--- src/rtl/io_bus_pkg.sv ---
// -----------------------------------------------------------------------------
// io_bus_pkg
// Shared types and constants for the two-master I/O bus arbiter.
//   - FSM state encoding (IDLE / ISSUE / RESP)
//   - Device decode field position and values (addr[9:8])
//   - Address / data widths
//   - io_decode(): maps the 2-bit decode field to a device selector
// -----------------------------------------------------------------------------
package io_bus_pkg;

  localparam int IO_ADDR_W  = 30;
  localparam int IO_DATA_W  = 32;

  // Device select lives in word-address bits [9:8]; everything above is ignored.
  localparam int          IO_DEC_LSB = 8;
  localparam logic [1:0]  IO_DEC_LED = 2'b01;
  localparam logic [1:0]  IO_DEC_SW  = 2'b10;

  typedef enum logic [1:0] {
    IO_IDLE  = 2'b00,
    IO_ISSUE = 2'b01,
    IO_RESP  = 2'b10
  } io_state_e;

  typedef enum logic [1:0] {
    IO_DEV_NONE = 2'b00,
    IO_DEV_LED  = 2'b01,
    IO_DEV_SW   = 2'b10
  } io_dev_e;

  // Translate the decode field into a device; 00 and 11 are unmapped.
  function automatic io_dev_e io_decode(input logic [1:0] field);
    io_dev_e dev;
    case (field)
      IO_DEC_LED: dev = IO_DEV_LED;
      IO_DEC_SW:  dev = IO_DEV_SW;
      default:    dev = IO_DEV_NONE;
    endcase
    return dev;
  endfunction

endpackage

--- src/rtl/io_arb2.sv ---
// -----------------------------------------------------------------------------
// io_arb2
// Two-requester selector, purely combinational.
// Configuration macro: IO_ARB_FAIR_RR_EN
//   defined     : round-robin, the master not granted last wins a tie
//   not defined : fixed priority, requester 0 always wins a tie
// Ports:
//   req0_i, req1_i : request lines
//   last_m1_i      : 1 when requester 1 was granted most recently
//   gnt_o[1:0]     : one-hot winner (bit 0 = requester 0), 0 when no request
// -----------------------------------------------------------------------------
module io_arb2 (
  input  logic       req0_i,
  input  logic       req1_i,
  input  logic       last_m1_i,
  output logic [1:0] gnt_o
);

`ifdef IO_ARB_FAIR_RR_EN
  // Round-robin pick: a tie goes to whoever did not win last time.
  always_comb begin
    gnt_o = 2'b00;
    if (req0_i && req1_i) begin
      if (last_m1_i) begin
        gnt_o = 2'b01;
      end else begin
        gnt_o = 2'b10;
      end
    end else if (req0_i) begin
      gnt_o = 2'b01;
    end else if (req1_i) begin
      gnt_o = 2'b10;
    end else begin
      gnt_o = 2'b00;
    end
  end
`else
  // Fixed priority has no use for the history pointer.
  logic last_unused_s;
  assign last_unused_s = last_m1_i;

  // Fixed-priority pick: requester 0 first.
  always_comb begin
    gnt_o = 2'b00;
    if (req0_i) begin
      gnt_o = 2'b01;
    end else if (req1_i) begin
      gnt_o = 2'b10;
    end else begin
      gnt_o = 2'b00;
    end
  end
`endif

endmodule

--- src/rtl/io_bus_arbiter.sv ---
// -----------------------------------------------------------------------------
// io_bus_arbiter
// Grants one of two masters' single-word requests at a time, drives the shared
// I/O bus with per-device strobes and returns read data to the requester.
// Configuration macro: IO_ARB_FAIR_RR_EN (round-robin ties; otherwise m0 wins).
// Ports:
//   clk, rst                  : clock, asynchronous active-low reset
//   mX_req/we/addr/wdata      : master X request (held until mX_gnt)
//   mX_gnt                    : one-cycle grant pulse, request consumed
//   mX_rvalid/mX_rdata        : read return pulse / data (data held afterwards)
//   bus_memAddress/writeData  : shared bus, latched at grant
//   led_we, led_re, sw_re     : device strobes, high in the ISSUE cycle
//   led_rdata, sw_rdata       : peripheral read data, one cycle after re
//   decode_err                : pulse for a granted access to an unmapped addr
// Every output comes straight from a flop.
// -----------------------------------------------------------------------------
module io_bus_arbiter
  import io_bus_pkg::*;
(
  input  logic                 clk,
  input  logic                 rst,
  input  logic                 m0_req,
  input  logic                 m0_we,
  input  logic [IO_ADDR_W-1:0] m0_addr,
  input  logic [IO_DATA_W-1:0] m0_wdata,
  output logic                 m0_gnt,
  output logic                 m0_rvalid,
  output logic [IO_DATA_W-1:0] m0_rdata,
  input  logic                 m1_req,
  input  logic                 m1_we,
  input  logic [IO_ADDR_W-1:0] m1_addr,
  input  logic [IO_DATA_W-1:0] m1_wdata,
  output logic                 m1_gnt,
  output logic                 m1_rvalid,
  output logic [IO_DATA_W-1:0] m1_rdata,
  output logic [IO_ADDR_W-1:0] bus_memAddress,
  output logic [IO_DATA_W-1:0] bus_writeData,
  output logic                 led_we,
  output logic                 led_re,
  output logic                 sw_re,
  input  logic [IO_DATA_W-1:0] led_rdata,
  input  logic [IO_DATA_W-1:0] sw_rdata,
  output logic                 decode_err
);

  io_state_e              state_q, state_d;
  logic [1:0]             win_s;
  logic                   ptr_s;
  logic                   grant_s;
  logic                   sel_m1_s;
  logic                   sel_we_s;
  logic [IO_ADDR_W-1:0]   sel_addr_s;
  logic [IO_DATA_W-1:0]   sel_wdata_s;
  io_dev_e                sel_dev_s;
  logic [IO_DATA_W-1:0]   resp_data_s;

  logic                   win_m1_q;
  logic                   we_q;
  io_dev_e                dev_q;
  logic [IO_ADDR_W-1:0]   bus_addr_q;
  logic [IO_DATA_W-1:0]   bus_wdata_q;
  logic                   m0_gnt_q, m1_gnt_q;
  logic                   led_we_q, led_re_q, sw_re_q, decode_err_q;
  logic                   m0_rvalid_q, m1_rvalid_q;
  logic [IO_DATA_W-1:0]   m0_rdata_q, m1_rdata_q;

  io_arb2 u_arb (
    .req0_i    (m0_req),
    .req1_i    (m1_req),
    .last_m1_i (ptr_s),
    .gnt_o     (win_s)
  );

  // The arbiter's choice only counts while idle; later requests simply wait.
  assign grant_s  = (state_q == IO_IDLE) && (win_s != 2'b00);
  assign sel_m1_s = win_s[1];

  // Mux the winning master's request fields.
  always_comb begin
    if (sel_m1_s) begin
      sel_we_s    = m1_we;
      sel_addr_s  = m1_addr;
      sel_wdata_s = m1_wdata;
    end else begin
      sel_we_s    = m0_we;
      sel_addr_s  = m0_addr;
      sel_wdata_s = m0_wdata;
    end
  end

  assign sel_dev_s = io_decode(sel_addr_s[IO_DEC_LSB+1:IO_DEC_LSB]);

`ifdef IO_ARB_FAIR_RR_EN
  logic last_m1_q;

  // Remember the most recent winner; reset to m1 so m0 takes the first tie.
  always_ff @(posedge clk or negedge rst) begin
    if (!rst) begin
      last_m1_q <= 1'b1;
    end else if (grant_s) begin
      last_m1_q <= sel_m1_s;
    end else begin
      last_m1_q <= last_m1_q;
    end
  end

  assign ptr_s = last_m1_q;
`else
  assign ptr_s = 1'b1;
`endif

  // Next-state: reads spend one extra cycle in RESP to capture peripheral data.
  always_comb begin
    state_d = state_q;
    case (state_q)
      IO_IDLE: begin
        if (grant_s) begin
          state_d = IO_ISSUE;
        end else begin
          state_d = IO_IDLE;
        end
      end
      IO_ISSUE: begin
        if (we_q) begin
          state_d = IO_IDLE;
        end else begin
          state_d = IO_RESP;
        end
      end
      IO_RESP: state_d = IO_IDLE;
      default: state_d = IO_IDLE;
    endcase
  end

  // State register and the request fields latched at grant time.
  always_ff @(posedge clk or negedge rst) begin
    if (!rst) begin
      state_q     <= IO_IDLE;
      win_m1_q    <= 1'b0;
      we_q        <= 1'b0;
      dev_q       <= IO_DEV_NONE;
      bus_addr_q  <= '0;
      bus_wdata_q <= '0;
    end else begin
      state_q <= state_d;
      if (grant_s) begin
        win_m1_q    <= sel_m1_s;
        we_q        <= sel_we_s;
        dev_q       <= sel_dev_s;
        bus_addr_q  <= sel_addr_s;
        bus_wdata_q <= sel_wdata_s;
      end else begin
        win_m1_q    <= win_m1_q;
        we_q        <= we_q;
        dev_q       <= dev_q;
        bus_addr_q  <= bus_addr_q;
        bus_wdata_q <= bus_wdata_q;
      end
    end
  end

  // Grant and strobe pulses are produced one edge early so they line up with
  // the ISSUE cycle; switch writes deliberately raise nothing.
  always_ff @(posedge clk or negedge rst) begin
    if (!rst) begin
      m0_gnt_q     <= 1'b0;
      m1_gnt_q     <= 1'b0;
      led_we_q     <= 1'b0;
      led_re_q     <= 1'b0;
      sw_re_q      <= 1'b0;
      decode_err_q <= 1'b0;
    end else begin
      m0_gnt_q     <= grant_s && !sel_m1_s;
      m1_gnt_q     <= grant_s && sel_m1_s;
      led_we_q     <= grant_s && sel_we_s && (sel_dev_s == IO_DEV_LED);
      led_re_q     <= grant_s && !sel_we_s && (sel_dev_s == IO_DEV_LED);
      sw_re_q      <= grant_s && !sel_we_s && (sel_dev_s == IO_DEV_SW);
      decode_err_q <= grant_s && (sel_dev_s == IO_DEV_NONE);
    end
  end

  // Pick the responding peripheral's data; unmapped reads return zero.
  always_comb begin
    resp_data_s = 32'h0000_0000;
    case (dev_q)
      IO_DEV_LED: resp_data_s = led_rdata;
      IO_DEV_SW:  resp_data_s = sw_rdata;
      default:    resp_data_s = 32'h0000_0000;
    endcase
  end

  // Capture read data in RESP and flag it to the winner on the following cycle.
  always_ff @(posedge clk or negedge rst) begin
    if (!rst) begin
      m0_rvalid_q <= 1'b0;
      m1_rvalid_q <= 1'b0;
      m0_rdata_q  <= '0;
      m1_rdata_q  <= '0;
    end else if (state_q == IO_RESP) begin
      m0_rvalid_q <= !win_m1_q;
      m1_rvalid_q <= win_m1_q;
      if (win_m1_q) begin
        m1_rdata_q <= resp_data_s;
        m0_rdata_q <= m0_rdata_q;
      end else begin
        m0_rdata_q <= resp_data_s;
        m1_rdata_q <= m1_rdata_q;
      end
    end else begin
      m0_rvalid_q <= 1'b0;
      m1_rvalid_q <= 1'b0;
      m0_rdata_q  <= m0_rdata_q;
      m1_rdata_q  <= m1_rdata_q;
    end
  end

  assign m0_gnt         = m0_gnt_q;
  assign m1_gnt         = m1_gnt_q;
  assign m0_rvalid      = m0_rvalid_q;
  assign m1_rvalid      = m1_rvalid_q;
  assign m0_rdata       = m0_rdata_q;
  assign m1_rdata       = m1_rdata_q;
  assign bus_memAddress = bus_addr_q;
  assign bus_writeData  = bus_wdata_q;
  assign led_we         = led_we_q;
  assign led_re         = led_re_q;
  assign sw_re          = sw_re_q;
  assign decode_err     = decode_err_q;

endmodule

--- config.mk ---
export PLATFORM = ihp-sg13g2
export DESIGN_NAME = io_bus_arbiter
export DESIGN_NICKNAME = d
export VERILOG_FILES = /design/src/rtl/io_bus_pkg.sv /design/src/rtl/io_arb2.sv /design/src/rtl/io_bus_arbiter.sv
export SDC_FILE = /design/constraint.sdc
export NUM_CORES = 1
export LEC_CHECK = 0
export ABC_CLOCK_PERIOD_IN_PS = 2420
export BUFFER_PORTS_ARGS = -buffer_cell sg13g2_buf_4
export CELL_PAD_IN_SITES_DETAIL_PLACEMENT = 1
export CELL_PAD_IN_SITES_GLOBAL_PLACEMENT = 1
export CORE_UTILIZATION = 41
export CTS_CLUSTER_DIAMETER = 40
export DETAILED_ROUTE_END_ITERATION = 8
export PLACE_DENSITY = 0.94
export SKIP_CTS_REPAIR_TIMING = 1
export SLEW_MARGIN = 20
export SYNTH_ARGS = -nofsm -noshare
export SYNTH_HDL_FRONTEND = slang
export SYNTH_SLANG_ARGS = --single-unit
--- constraint.sdc ---
create_clock -name clk -period 2.42 [get_ports clk]
set_input_delay 0.484 -clock clk [delete_from_list [all_inputs] [get_ports clk]]
set_output_delay 0.484 -clock clk [all_outputs]
set_load 0.05 [all_outputs]
--- ihp-sg13g2_excerpts/config.mk ---
# From ihp-sg13g2/config.mk (excerpt)
# The design's config.mk overrides what is set with ?=.
export DONT_USE_CELLS += \
sg13g2_lgcp_1 \
sg13g2_sighold \
sg13g2_slgcp_1 \
sg13g2_dfrbp_2
export MIN_ROUTING_LAYER    ?= Metal2
export MAX_ROUTING_LAYER    ?= Metal5
--- ihp-sg13g2_excerpts/tech.lef ---
# From ihp-sg13g2/lef/sg13g2_tech.lef (excerpt)
LAYER Metal1
  TYPE ROUTING ;
  DIRECTION HORIZONTAL ;
  PITCH 0.42 ;
  WIDTH 0.16 ;
END Metal1
LAYER Metal2
  TYPE ROUTING ;
  DIRECTION VERTICAL ;
  PITCH 0.48 ;
  WIDTH 0.20 ;
END Metal2
LAYER Metal3
  TYPE ROUTING ;
  DIRECTION HORIZONTAL ;
  PITCH 0.42 ;
  WIDTH 0.20 ;
END Metal3
LAYER Metal4
  TYPE ROUTING ;
  DIRECTION VERTICAL ;
  PITCH 0.48 ;
  WIDTH 0.20 ;
END Metal4
LAYER Metal5
  TYPE ROUTING ;
  DIRECTION HORIZONTAL ;
  PITCH 0.42 ;
  WIDTH 0.20 ;
END Metal5
# From ihp-sg13g2/lef/sg13g2_stdcell.lef (excerpt)
SITE CoreSite
  CLASS CORE ;
  SIZE 0.48 BY 3.78 ;
END CoreSite
--- ihp-sg13g2_excerpts/setRC.tcl ---
# From ihp-sg13g2/setRC.tcl (excerpt)
# kohm/um and pF/um, for estimates until the routed wires are extracted.
set_layer_rc -layer Metal2 -resistance 2.53519E-03 -capacitance 1.69121E-04
set_layer_rc -layer Metal3 -resistance 1.54329E-03 -capacitance 1.82832E-04
set_layer_rc -layer Metal4 -resistance 6.31424E-04 -capacitance 1.66454E-04
set_layer_rc -layer Metal5 -resistance 6.84051E-04 -capacitance 8.57431E-05
set_wire_rc -signal -resistance 2.07259E-03 -capacitance 1.73072E-04
set_wire_rc -clock -resistance 2.48603E-03 -capacitance 1.44812E-04
--- ihp-sg13g2_excerpts/cells.lib ---
/* An excerpt, not the whole library; the values are those that the flow read. It holds, for a
   selection of cell families, the type with the most instances after synthesis of the first run. It
   also covers part of the worst setup path after synthesis of the first run. Some of that path's
   arcs have their delay table, in full. The other tables are samples, cut to their first index
   points. Other cells, attributes and tables are omitted. */
/* ihp-sg13g2/lib/sg13g2_stdcell_typ_1p20V_25C.lib */
library (sg13g2_stdcell_typ_1p20V_25C) {
  delay_model : table_lookup;
  capacitive_load_unit (1,pf);
  leakage_power_unit : "1pW";
  time_unit : "1ns";
  voltage_unit : "1V";
  nom_temperature : 25;
  nom_voltage : 1.2;
  operating_conditions (sg13g2_stdcell_typ_1p20V_25C) {
    process : 1;
    temperature : 25;
    voltage : 1.2;
  }
  lu_table_template (TIMING_DELAY_7x7ds1) {
    variable_1 : input_net_transition;
    variable_2 : total_output_net_capacitance;
  }
  power_lut_template (passive_POWER_7x1ds1) {
    variable_1 : input_transition_time;
  }
  cell (sg13g2_a22oi_1) {
    area : 10.8486;
    cell_leakage_power : 138.865;
    pin (Y) {
      direction : "output";
      function : "!((A1*A2)+(B1*B2))";
    }
    pin (A1) {
      direction : "input";
      capacitance : 0.00310361;
      rise_capacitance : 0.00308057;
      fall_capacitance : 0.00312665;
    }
    pin (A2) {
      direction : "input";
      capacitance : 0.00309569;
      rise_capacitance : 0.00314706;
      fall_capacitance : 0.00304433;
    }
    pin (B1) {
      direction : "input";
      capacitance : 0.00303787;
      rise_capacitance : 0.00317505;
      fall_capacitance : 0.0029007;
    }
    pin (B2) {
      direction : "input";
      capacitance : 0.00301539;
      rise_capacitance : 0.00307879;
      fall_capacitance : 0.002952;
    }
  }
  cell (sg13g2_buf_16) {
    area : 45.36;
    pin (X) {
      direction : "output";
      function : "A";
      timing () {
        related_pin : "A";
        timing_sense : positive_unate;
        timing_type : combinational;
        cell_rise (TIMING_DELAY_7x7ds1) {
          index_1 ("0.0186, 0.0966, 0.174, 0.3294, 0.6408, 1.263, 2.5074");
          index_2 ("0.001, 0.3744, 0.624, 1.0368, 1.728, 2.88, 4.8");
          values ( \
            "0.0559696, 0.129942, 0.174003, 0.246122, 0.366899, 0.567565, 0.901839", \
            "0.09361, 0.168776, 0.212744, 0.284899, 0.405533, 0.606663, 0.940961", \
            "0.118026, 0.195208, 0.238981, 0.311206, 0.431669, 0.632459, 0.966917", \
            "0.153532, 0.234971, 0.278392, 0.350112, 0.470125, 0.670778, 1.00496", \
            "0.20233, 0.294003, 0.336776, 0.408536, 0.527923, 0.72739, 1.06152", \
            "0.267844, 0.375442, 0.419163, 0.490642, 0.60992, 0.808407, 1.14129", \
            "0.357741, 0.487835, 0.534002, 0.609052, 0.728364, 0.926306, 1.25873" \
          );
        }
      }
    }
    pin (A) {
      direction : "input";
      capacitance : 0.0170499;
      rise_capacitance : 0.0173358;
      fall_capacitance : 0.016764;
    }
  }
  cell (sg13g2_dfrbpq_1) {
    area : 48.9888;
    cell_leakage_power : 510.516;
    pin (Q) {
      direction : "output";
      function : "IQ";
    }
    pin (CLK) {
      direction : "input";
      capacitance : 0.00276968;
      rise_capacitance : 0.00296935;
      fall_capacitance : 0.00253673;
      internal_power () {
        rise_power (passive_POWER_7x1ds1) {
          index_1 ("0.0186, 0.0966");
          values ( \
            "0.0110468, 0.0106605" \
          );
        }
      }
    }
    pin (D) {
      direction : "input";
      capacitance : 0.00141962;
      rise_capacitance : 0.00140953;
      fall_capacitance : 0.00142972;
    }
    pin (RESET_B) {
      direction : "input";
      capacitance : 0.00508666;
      rise_capacitance : 0.00509659;
      fall_capacitance : 0.00507838;
    }
    ff (IQ,IQN) {
      clear : "RESET_B'";
      clocked_on : "CLK";
      next_state : "D";
    }
  }
  cell (sg13g2_mux2_1) {
    area : 18.144;
    cell_leakage_power : 246.339;
    pin (X) {
      direction : "output";
      function : "(!S*A0)+(S*A1)";
    }
    pin (A0) {
      direction : "input";
      capacitance : 0.00278055;
      rise_capacitance : 0.00282301;
      fall_capacitance : 0.00273808;
    }
    pin (A1) {
      direction : "input";
      capacitance : 0.00288461;
      rise_capacitance : 0.0029269;
      fall_capacitance : 0.00284232;
    }
    pin (S) {
      direction : "input";
      capacitance : 0.00505031;
      rise_capacitance : 0.00509659;
      fall_capacitance : 0.00500403;
    }
  }
  cell (sg13g2_nor2b_2) {
    area : 12.7008;
    pin (Y) {
      direction : "output";
      function : "!(A+!B_N)";
      timing () {
        related_pin : "B_N";
        timing_sense : positive_unate;
        timing_type : combinational;
        cell_rise (TIMING_DELAY_7x7ds1) {
          index_1 ("0.0186, 0.0966, 0.174, 0.3294, 0.6408, 1.263, 2.5074");
          index_2 ("0.001, 0.0468, 0.078, 0.1296, 0.216, 0.36, 0.6");
          values ( \
            "0.0785573, 0.213982, 0.30378, 0.452294, 0.700361, 1.11411, 1.80351", \
            "0.116584, 0.252127, 0.34221, 0.490906, 0.739416, 1.15316, 1.84362", \
            "0.14183, 0.278166, 0.368214, 0.51686, 0.765546, 1.17908, 1.86885", \
            "0.178896, 0.316831, 0.406917, 0.555457, 0.803968, 1.21797, 1.90772", \
            "0.230183, 0.372619, 0.462722, 0.611102, 0.859727, 1.27363, 1.96328", \
            "0.299348, 0.451771, 0.541562, 0.690273, 0.938432, 1.35275, 2.04218", \
            "0.39223, 0.563752, 0.653312, 0.801278, 1.05065, 1.46385, 2.15312" \
          );
        }
      }
    }
    pin (A) {
      direction : "input";
      capacitance : 0.00567165;
      rise_capacitance : 0.00582798;
      fall_capacitance : 0.00551533;
    }
    pin (B_N) {
      direction : "input";
      capacitance : 0.00268047;
      rise_capacitance : 0.00272502;
      fall_capacitance : 0.00263592;
    }
  }
  cell (sg13g2_o21ai_1) {
    area : 9.072;
    cell_leakage_power : 126.64;
    pin (Y) {
      direction : "output";
      function : "!((A1+A2)*B1)";
    }
    pin (A1) {
      direction : "input";
      capacitance : 0.00337155;
      rise_capacitance : 0.00346418;
      fall_capacitance : 0.00327892;
    }
    pin (A2) {
      direction : "input";
      capacitance : 0.0033406;
      rise_capacitance : 0.00352754;
      fall_capacitance : 0.00315366;
    }
    pin (B1) {
      direction : "input";
      capacitance : 0.00320963;
      rise_capacitance : 0.00329962;
      fall_capacitance : 0.00311964;
    }
  }
}
* Cells and area after synthesis of the first run, for the excerpt's cell types
** Cells by type
- dfrbpq_1 :: number 140, area of all instances 6858.4 um^2
- mux2_1 :: number 132, area of all instances 2395.0 um^2
- o21ai_1 :: number 96, area of all instances 870.9 um^2
- a22oi_1 :: number 32, area of all instances 347.2 um^2
- buf_16 :: number 6, area of all instances 272.2 um^2
- nor2b_2 :: number 1, area of all instances 12.7 um^2
- types not in the excerpt (18) :: number 98, area of all instances 947.1 um^2
- all cells :: number 505, area of all instances 11703.5 um^2

* Slew, load and delay along the worst setup path after synthesis of the first run
No wires, ideal clock.
** Launch
- Path type :: input to register
- Arrival at the input port :: 0.4840 ns
** Arc by arc
- nor2b_2 :: timing arc B_N to Y, edge in and out rise to rise, input slew 0.0000 ns, fanout 1, load capacitance 0.0087 pF, cell delay 0.0923 ns, output arrival 0.5763 ns
- buf_8 :: timing arc A to X, edge in and out rise to rise, input slew 0.0544 ns, fanout 5, load capacitance 0.0328 pF, cell delay 0.0857 ns, output arrival 0.6620 ns
- buf_16 :: timing arc A to X, edge in and out rise to rise, input slew 0.0312 ns, fanout 10, load capacitance 0.0668 pF, cell delay 0.0751 ns, output arrival 0.7372 ns
- buf_8 :: timing arc A to X, edge in and out rise to rise, input slew 0.0310 ns, fanout 10, load capacitance 0.0510 pF, cell delay 0.0815 ns, output arrival 0.8186 ns
- mux2_1 :: timing arc S to X, edge in and out rise to fall, input slew 0.0390 ns, fanout 1, load capacitance 0.0028 pF, cell delay 0.1528 ns, output arrival 0.9714 ns
- mux2_1 :: timing arc A1 to X, edge in and out fall to fall, input slew 0.0343 ns, fanout 1, load capacitance 0.0014 pF, cell delay 0.1048 ns, output arrival 1.0762 ns
** End of the path
- Arrival time :: 1.0762 ns
- Data required time :: 2.2966 ns
- Path slack :: 1.2204 ns

==> results of run 1 <==
[state kept, by name (all words and copies together) (netlist names), 2 cells and up]
signal and flops:
bus_writeData 32, m0_rdata 32, m1_rdata 32, bus_memAddress 30, dev_q 2, state_q 2
[final timing paths]
kind                                      end
setup / recovery           bus_memAddress[24]
hold / removal                     state_q[1]
setup reg to reg           bus_memAddress[24]
hold reg to reg                    state_q[1]
max in group asynchronous    bus_writeData[7]
min in group asynchronous   bus_writeData[16]
[metal layers]
layer   share of wire (%)  up-vias  GRT usage [%]  wire length [um]
Metal5                  0        -              0                 0
Metal2                 55     2694           29.9             19900
Metal1                  -     2781              -                 -
Metal4                2.3        0          0.418               850
Metal3                 43      105           17.2             15600
[placed cells by master (no fill, tap or decap), types with 2 or more instances in the layout]
cell	Yosys	routed
nor2_1	2	2
inv_1	5	17
buf_8	6	33
buf_16	6	16
dfrbpq_1	140	140
buf_4	9	327
nor3_1	4	4
nand2b_1	3	3
mux2_1	132	132
o21ai_1	96	96
nor2b_1	6	6
and2_1	2	2
buf_1	8	80
nand2_1	32	32
a22oi_1	32	32
[cell families after synthesis]
kind of cell	Yosys count	share of synthesized area, %
mux	132	20.5
compound gates	129	10.5
flops	140	58.6
buf+inv	49	6.56
simple gates	55	3.89
[through the flow]
stage	hold WS (ps)	worst slack [ps]	power (mW)	area (um2)	util, %
after floorplan	229	1220	7.87	11700	-
after global placement	259	805	9.50	16300	58.2
after detailed placement	261	740	9.64	16300	58.2
after CTS	280	951	12.5	17900	63.8
after global routing	290	848	12.9	17900	63.8
final	275	983	12.5	17900	63.8
[worst max-delay path, delay by kind of cell (launching register included)]
kind	cells	cell delay (ps)
buffers and inverters	4	600
multiplexers	1	220
flip-flops	1	210
AND/OR/NAND/NOR	2	290
[cell type report]
| class | count | area, um2 |
|---|---|---|
| fillers | 1629 | 10100 |
| flip-flops and latches | 140 | 6860 |
| repair buffers | 408 | 5340 |
| multi-input cells | 316 | 4080 |
| clock buffers | 49 | 1500 |
| clock inverters | 12 | 65.3 |
| inverters | 6 | 38.1 |
[power groups by stage]
stage	combinational, mW	clock [mW]	sequential, mW
floorplan	1.45	0	6.42
global placement	4.55	0	4.95
detailed placement	4.65	0	4.98
CTS	4.71	2.85	4.99
global route	4.90	2.97	5.06
finish	4.68	2.83	4.98
==> results, run 1 <==
- The flow ran to the end, but the final reports show violations.
- The final reports fail on max-fanout violations.
- Ranked by total cell area, the synthesized netlist is headed by dfrbpq_1 (59%), mux2_1 (20%), o21ai_1 (7.4%), a22oi_1 (3.0%), buf_16 (2.3%).
- The dominant cell by count in the synthesized netlist is dfrbpq_1.
- The max-fanout violation count is 1.
- The library cell appearing most often on the critical path is buf_1.
- Synthesis handed over a netlist of 505 instances.
- The core box area is 28000 um2.
- The summed negative setup slack over all endpoints is 0 ps.
- The total DRC errors in the routed layout is 0.
- The top achievable clock speed is 0.696 GHz.
- The via count of the first global-routing pass is 6129.
- The startpoint identified for the worst register-to-register timing path is state_q[0].
- The net count of the finished layout is 1115.
- The commonest cells after synthesis are dfrbpq_1 (140), mux2_1 (132), o21ai_1 (96).
- The final-report max-slew violation count is 0.
- For the worst setup path, the data required time is 2670 ps.
- The startpoint identified for the worst hold timing path is we_q.
- Counting every net in the synthesized netlist gives 699.
- The via count is 5580.
- After clock tree synthesis, the clock-pin slew on the worst setup and hold paths is 30 ps.
- At the pin with the least slew margin, the transition time is 522 ps.
- After synthesis, flip-flops and latches occupy 58.6% of the total area.
- The horizontal extent of the die is 204 um.
- The most used flip-flop cell after synthesis is dfrbpq_1.
- The number of I/O pins is 328.
- Dividing total power by cell area gives a power density of 699 nW/um2.
- The depth of the worst register-to-register path is 7.
- The number of antenna violations at the first check in global routing is 0.
- Once detailed placement completed, the half-perimeter wirelength came to 28100 um.
- The detailed router finished its first iteration with 208 violations.
- The area of the die is 41600 um2.
- For this run, the number of Yosys warnings is 1.
- The setup slack of the most critical reg-to-reg path is 980 ps.
- The worst clock skew is 9.82 ps.
- The maximum fanout along the worst path is 8.
- The internal power contribution is 8.35 mW.
- The total wire length is 36300 um.
- Sequential cells account for 39.9% of the total power.
- The signal on the critical path passes through nor2_2, nand2b_2, inv_4, buf_1, buf_1, buf_1, mux2_1.
- The critical path starts at state_q[0].
- The total count of hold-check failures in the final report is 0.
- The count of nets left with antenna violations once routing finished came out at 0.
- Of the available clock period, the critical path in the final layout requires 59.4%.
- The clock tree from TritonCTS is done.
- In this run the number of H-tree levels came out at 5.
- The number of tap cells added at floorplan is 0.
- In this run the mean area of a mapped cell was 23.2 um2.
- The later pin in the worst-skew pair is clocked with a latency of 370 ps.
- Of the total power, the share spent switching nets is 33.2%.
- The count of buffers added on input and output ports is 327.
- The post-detailed-route wirelength per cell is 39.0 um.
- The remaining global-route overflow is 0.
- The number of clock sinks seen by CTS is 140.
- The synthesized design spends more area on one cell type than any other, namely dfrbpq_1.
- The number of vias per cell after detailed routing is 5.99.
- Summed over all cells, the static leakage comes to 724 nW.
- The number of inserted diodes is 0.
- The total number of placement rows is 44.
- The cell chosen for the clock root is buf_8.
- The first-pass GRT wire length is 52300 um.
- The proportion of netlist area held by the largest area contributor is 58.6%.
- No sink is reached through more buffers than the 3 on the longest clock path.
- For this configuration, the core starts out at a cell density of 41.8%.
- The relative slew slack is 79.2%.
- The sort of element at the end of the critical path is a flop.
- After synthesis, the netlist uses 24 different library cells.
- The smallest clock period supported by the final layout is computed as 1440 ps.
- The type of element launching the critical path is a flop.
- The CTS buffer count is 49.
- In this design, the stage delay of the slowest critical-path cell is 220 ps.
- At the worst endpoint, the arrival time is 1680 ps.
- The proportion of power drawn by combinational gates is 37.5%.
- The overall die height is 204 um.
- The class of the most critical hold timing path is flop to flop.
- The flip-flop and latch count after synthesis is 140.
- Including well taps, the total number of placed cells is 870.
- The kind of critical path is flop to flop.
- Setup repair after global routing left no endpoint under its margin.
- The clock network is responsible for 22.7% of the overall power.
- After synthesis the cells add up to 11700 um2.
- The cell with the largest stage delay on the worst path is buf_1.
- The final weighted congestion in routability-driven placement is 0.613.
- The share of final-layout standard cells stronger than drive strength 1 is 40.9%.
- Once layout is complete, the cells apart from fillers number 931.
- The total net switching power is 4.15 mW.
- Setup violations remaining at the end of the flow were counted as 0.
- Along the worst hold path, the cell count comes to 1.
- The peak ir drop on the vdd network is 5900 uV.
- The number of optimization iterations in the first detailed-route pass is 4.
- Global routing used 11.5% of the available tracks across all layers.
- The pin count of the biggest net entering global routing is 17.
- From synthesis to final layout, the design area changed by 52.8%.
- Across the run, the number of max-cap violations was 0.
Note: power is estimated with default switching activity, not from simulation.
==> inputs of run 2 (changes only) <==
Settings changed: ABC_CLOCK_PERIOD_IN_PS 2420 to 1320, CORE_UTILIZATION 41 to 35, PLACE_DENSITY 0.94 to 0.86.
Clock period 2.42 ns to 1.32 ns, I/O delays scaled along.
==> run 2 against run 1 <==
The run still ends with max-fanout violations unresolved. Sequential share of layout area shrank 0.50 points. Wire length fell by 7.5%. Utilization shrank 9.1 points. Non-clock buffer count grew 7. Hold slack worse by 180 ps. Largest power group unchanged.
==> results, run 2 (synthesis gave the netlist of run 1 again) <==
- The run finished, with violations left.
- The final reports fail on max-fanout violations.
- The sort of element at the end of the critical path is a flop.
- The final critical-path required period is 1130 ps (-303 ps).
- The via count came to 5374 (-3.7%).
- The maximum fanout along the worst path came to 8 (unchanged).
- The final weighted congestion in routability-driven placement was 0.606 (-1.1%).
- The worst-case setup slack after placement is 104 ps (-636 ps).
- The total power per unit cell area was 1260 nW/um2 (+81%).
- The global-route usage over all layers is 9.34% (-2.2 points).
- The number of nets in the final layout is 1122 (+0.63%).
- The sum of Metal4 wire segment lengths after detailed routing is 150 um (-82%).
- The minimum setup slack in the final design is 187 ps (-797 ps).
- The cell chosen for the clock root is buf_8.
- The power after layout is 22.9 mW (+83%).
- In this design, the largest share of critical-path delay is due to buffers and inverters.
- The Metal2 wire length is 17600 um (-11%).
- The remaining antenna violation count is 0 (unchanged).
- The kind of critical path is flop to flop.
- The routed wire length on Metal3 is 15800 um (+1.4%).
- The effective utilization at floorplan came to 35.4% (-6.4 points).
- The number of tap cells added at floorplan is 0 (unchanged).
- The final-report setup violation count came to 0 (unchanged).
- The first-pass GRT wire length came to 48900 um (-6.5%).
- The number of max-capacitance violations reported is 0 (unchanged).
- The remaining global-route overflow was 0 (unchanged).
- The data arrival time at the worst-slack endpoint is 1350 ps (-330 ps).
- Leaving out fill and tap cells, the most frequent cells in the layout are buf_4 (336), dfrbpq_1 (140), mux2_1 (132).
- The worst min-delay path startpoint is m1_req.
- The peak ir drop on the vdd network is 14200 uV (+140%).
- The via count of the first global-routing pass was 6063 (-1.1%).
- The clock tree from TritonCTS is done.
- The overall die height came to 218 um (+6.8%).
- The total wire length is 33600 um (-7.5%).
- The number of cells after detailed placement came to 877 (+0.80%).
- The type of element launching the critical path is a flop.
- The number of design-rule violations left by the first detailed-router iteration is 215 (+3.4%).
- The core box area is 33100 um2 (+18%).
- The post-CTS clock slew at the launch and capture registers of the worst setup and hold paths was 20 ps (about the same).
- The count of buffers inserted at the top-level ports was 327 (unchanged).
- The summed negative setup slack over all endpoints is 0 ps (unchanged).
- The number of vias per cell after detailed routing is 5.73 (-4.4%).
- Setup repair after global routing left no endpoint under its margin.
- The final design utilization came to 54.7% (-9.1 points).
- The number of antenna violations at the first check in global routing is 0 (unchanged).
- The worst clock skew is 8.72 ps (-1.11 ps).
- The clock latency at the later pin of the worst-skew pair is 370 ps (about the same).
- The horizontal extent of the die came to 218 um (+6.8%).
- The final-report max-slew violation count is 0 (unchanged).
- The number of buffer and inverter stages on the critical path was 3 (-1).
- In this run the worst hold path is classified as input port to flop.
- The relative slew slack is 89.8% (+11 points).
- The library cell used most frequently in the layout, excluding fill and tap cells, is buf_4.
- The number of inserted filler cells in the final layout is 2037 (+25%).
- The number of clock sinks seen by CTS came to 140 (unchanged).
- The launch point of the worst reg-to-reg path is state_q[0].
- The transition time of the tightest slew-check pin came to 257 ps (-266 ps).
- The finished layout cell area is 18100 um2 (+1.3%).
- The post-detailed-route wirelength per cell is 35.8 um (-8.2%).
- The largest stage delay on the critical path is 200 ps (-20 ps).
- The signal on the critical path passes through nand2b_1, buf_1, buf_1, buf_1, o21ai_1, o21ai_1.
- The total DRC errors in the routed layout came to 0 (unchanged).
- The slowest stage of the critical path belongs to the cell dfrbpq_1.
- The half-perimeter wire length of the detailed placement result is 27500 um (-2.1%).
- The end of the worst hold path is win_m1_q.
- The max-fanout violation count is 1 (unchanged).
- The library cell appearing most often on the critical path is buf_1.
- The post-place instance area is 16500 um2 (+1.4%).
- The total number of placement rows is 48 (+9.1%).
- The reported leakage power is 1040 nW (+43%).
- The worst hold slack after final layout is 96.1 ps (-179 ps).
- The layout overhead on the synthesized area is 54.8%.
- The depth of the worst register-to-register path came to 6 (-1).
- The pin count of the biggest net entering global routing is 17 (unchanged).
- The number of inserted diodes is 0 (unchanged).
- The share of final-layout standard cells stronger than drive strength 1 came to 44.2% (+3.3 points).
- The required time of the critical path is 1540 ps (-1130 ps).
- The non-filler instance count after layout was 938 (+0.75%).
- The CTS buffer count is 49 (unchanged).
- The final critical-path share of the clock period came to 85.8% (+26 points).
- The area of the die is 47500 um2 (+14%).
- The deepest level of the CTS H-tree is 5 (unchanged).
- The number of I/O pins is 328 (unchanged).
- The number of buffers between clock root and the deepest sink is 3 (unchanged).
- The total count of hold-check failures in the final report is 0 (unchanged).
- The top achievable clock speed is 0.883 GHz (+27%).
- The setup slack of the most critical reg-to-reg path came to 190 ps (-800 ps).
- The number of cells traversed by the worst hold path came to 3 (+2).
- The endpoint identified for the worst register-to-register timing path is m0_rdata[4].
- The number of optimization iterations in the first detailed-route pass was 4 (unchanged).
## run 2: power by group
group | internal, mW | switching [mW]
sequential | 8.34 | 0.716
combinational | 3.52 | 5.16
clock | 3.62 | 1.54
total | 15.5 | 7.42
## run 2: final cells by class
cell class | instances | area (um2) | area share (%)
clock buffers | 49 | 1500 | 8.30
clock inverters | 12 | 65.3 | 0.361
inverters | 6 | 38.1 | 0.210
repair buffers | 415 | 5570 | 30.7
flip-flops and latches | 140 | 6860 | 37.9
multi-input cells | 316 | 4080 | 22.5
## run 2: worst max-delay path by stage
stage	to	startpoint	slack, ps	depth (start not counted)
after detailed placement	bus_writeData[11]	m1_req	100	6
after floorplan	bus_writeData[10]	m1_req	340	6
after global placement	bus_writeData[1]	m1_req	150	6
final	m0_rdata[4]	state_q[0]	190	6
after global routing	bus_memAddress[5]	state_q[1]	100	5
after CTS	bus_memAddress[8]	state_q[1]	170	5
## run 2: worst min-delay path: stages
cell and delay, ps:
buf_4 60, a21oi_1 70, nor2_1 30
## run 2: metal layers
layer	vias up	track usage, %	share of wire [%]
Metal3	21	15.6	47
Metal4	0	0	0.45
Metal2	2556	22.5	52
Metal5	-	0	0
Metal1	2797	-	-
==> inputs of run 3 (changes only) <==
Settings changed: CELL_PAD_IN_SITES_DETAIL_PLACEMENT 1 to default, CELL_PAD_IN_SITES_GLOBAL_PLACEMENT 1 to default, CORE_UTILIZATION 35 to 44.
==> run 3 against run 2 <==
Count of clock-buffer cells in the layout is the same. Critical endpoint is now m1_rdata[6]. Largest power group unchanged. The flow still finishes with violations (max-fanout violations). Final cell count grew 0.43%. Register-to-register slack is essentially flat. First-iteration DRC count grew 47%. Power shrank 0.94%. Clock power shrank 1%. Sequential cell count is the same. Global-route usage grew 1.1 points.
==> results, run 3 (synthesis gave the netlist of run 1 again) <==
- The summed negative setup slack over all endpoints came to 0 ps (unchanged).
- The critical path is of the flop to flop type.
- The number of inserted diodes is 0 (unchanged).
- The non-filler instance count after layout was 942 (+0.43%).
- The area of the die came to 39200 um2 (-17%).
- The final weighted congestion in routability-driven placement is 0.617 (+1.7%).
- The number of vias per cell after detailed routing is 5.71 (-0.41%).
- The effective utilization at floorplan is 45.3% (+9.9 points).
- The maximum fanout along the worst path came to 8 (unchanged).
- The deepest level of the CTS H-tree is 5 (unchanged).
- The CTS buffer count is 49 (unchanged).
- The total DRC errors in the routed layout came to 0 (unchanged).
- The type of element launching the critical path is a flop.
- The post-place instance area is 16600 um2 (+0.15%).
- The total number of placement rows is 42 (-13%).
- The peak ir drop on the vdd network was 13400 uV (-5.9%).
- The first-pass GRT wire length came to 45100 um (-7.9%).
- The core box area was 25800 um2 (-22%).
- The max-fanout violation count is 1 (unchanged).
- The sequential cell area is 6860 um2 (unchanged).
- The top achievable clock speed came to 0.872 GHz (-1.2%).
- The total count of hold-check failures in the final report is 0 (unchanged).
- In this run the clock root is driven by a buf_8.
- The post-CTS clock slew at the launch and capture registers of the worst setup and hold paths was 20 ps (about the same).
- The final reports fail on max-fanout violations.
- In the layout the commonest cells are buf_4 (333), dfrbpq_1 (140), mux2_1 (132).
- The clock tree from TritonCTS is done.
- The via count was 5375 (+0.019%).
- The via count of the first global-routing pass came to 5813 (-4.1%).
- The sort of element at the end of the critical path is a flop.
- The final-report setup violation count is 0 (unchanged).
- The number of design-rule violations left by the first detailed-router iteration was 315 (+47%).
- The global-route usage over all layers is 10.5% (+1.1 points).
- The reported leakage power is 681 nW (-34%).
- The number of max-capacitance violations reported is 0 (unchanged).
- The remaining antenna violation count is 0 (unchanged).
- The horizontal extent of the die was 198 um (-9.1%).
- The number of buffers between clock root and the deepest sink is 3 (unchanged).
- The final-report max-slew violation count came to 0 (unchanged).
- The finished layout cell area was 18100 um2 (+0.14%).
- The number of cells after detailed placement came to 881 (+0.46%).
- The total power per unit cell area came to 1250 nW/um2 (-1.1%).
- The number of clock sinks seen by CTS was 140 (unchanged).
- The number of inserted filler cells in the final layout is 1109 (-46%).
- The remaining global-route overflow was 0 (unchanged).
- The number of optimization iterations in the first detailed-route pass was 4 (unchanged).
- The area growth from synthesis to layout is 55.0%.
- The relative slew slack is 90.8% (+1.0 points).
- The number of antenna violations at the first check in global routing was 0 (unchanged).
- The count of buffers inserted at the top-level ports was 327 (unchanged).
- The number of tap cells added at floorplan is 0 (unchanged).
- The data arrival time at the worst-slack endpoint came to 1370 ps (+20 ps).
- The flow ran to the end, but the final reports show violations.
- The path class of the tightest hold or removal check is input port to flop.
- The required time of the critical path was 1540 ps (about the same).
- The number of nets in the final layout came to 1126 (+0.36%).
- The half-perimeter wire length of the detailed placement result is 25300 um (-7.9%).
- The post-detailed-route wirelength per cell is 32.9 um (-8.0%).
- The worst clock skew is 7.82 ps (-0.898 ps).
- Setup repair after global routing left no endpoint under its margin.
- The share of final-layout standard cells stronger than drive strength 1 is 43.1% (-1.1 points).
- The transition time of the tightest slew-check pin came to 231 ps (-25.2 ps).
- The setup slack of the most critical reg-to-reg path is 170 ps (about the same).
- The clock latency at the later pin of the worst-skew pair is 370 ps (about the same).
- The final critical-path required period is 1150 ps (+13.9 ps).
- The pin count of the biggest net entering global routing is 17 (unchanged).
- The worst-case setup slack after placement is 113 ps (+9.06 ps).
- The number of I/O pins was 328 (unchanged).
- The most common cell after layout, fill and taps aside is buf_4.
- The area of the multi-input gates is 4080 um2 (unchanged).
- The total wire length is 31000 um (-7.6%).
- The worst hold slack after final layout is 96.0 ps (-0.168 ps).
- The overall die height is 198 um (-9.1%).
- The minimum setup slack in the final design is 173 ps (-13.9 ps).
- The final critical-path share of the clock period was 86.9% (+1.1 points).
-- run 3: changes by cell type in the layout (fill, tap and decap cells not counted), sizes merged --
cell  previous run  this run
buf            464       468
-- run 3: through the flow --
step	total power, mW	util (%)
after floorplan	14.4	-
after global placement	17.5	64.1
after detailed placement	17.6	64.1
after CTS	22.8	70.2
after global routing	23.5	70.2
final	22.7	70.2
-- run 3: final timing paths --
check / startpoint / endpoint / cells after the start
worst max-delay path: dev_q[1] / m1_rdata[6] / 5
worst min-delay path: m1_req / win_m1_q / 3
max in group asynchronous: rst / m1_rdata[8] / 3
worst max register to register: dev_q[1] / m1_rdata[6] / 5
worst min register to register: we_q / state_q[1] / 1
min in group asynchronous: rst / bus_writeData[27] / 2
-- run 3: report_power, final --
part           total (mW)  internal, mW  switching (mW)
Sequential           9.04          8.34           0.692
Combinational        8.54          3.45            5.09
Clock                5.11          3.61            1.50
Total                22.7          15.4            7.28
-- run 3: final cells by class --
class,count,share of cell area (%)
clock buffers,49,8.29
clock inverters,12,0.360
inverters,6,0.210
multi-input cells,316,22.5
flip-flops and latches,140,37.8
repair buffers,419,30.8
-- run 3: critical path, cell delays in order, from the launching register on --
cell and delay, ps:
dfrbpq_1 190, nor2b_1 150, buf_2 170, buf_1 190
a22oi_1 170, o21ai_1 140
-- run 3: metal layers --
metal | vias up | track usage (%) | routed length [um]
Metal3 | 106 | 17.1 | 14300
Metal1 | 2801 | - | -
Metal2 | 2468 | 25.4 | 16000
Metal5 | - | 0 | 0
Metal4 | 0 | 0.293 | 711
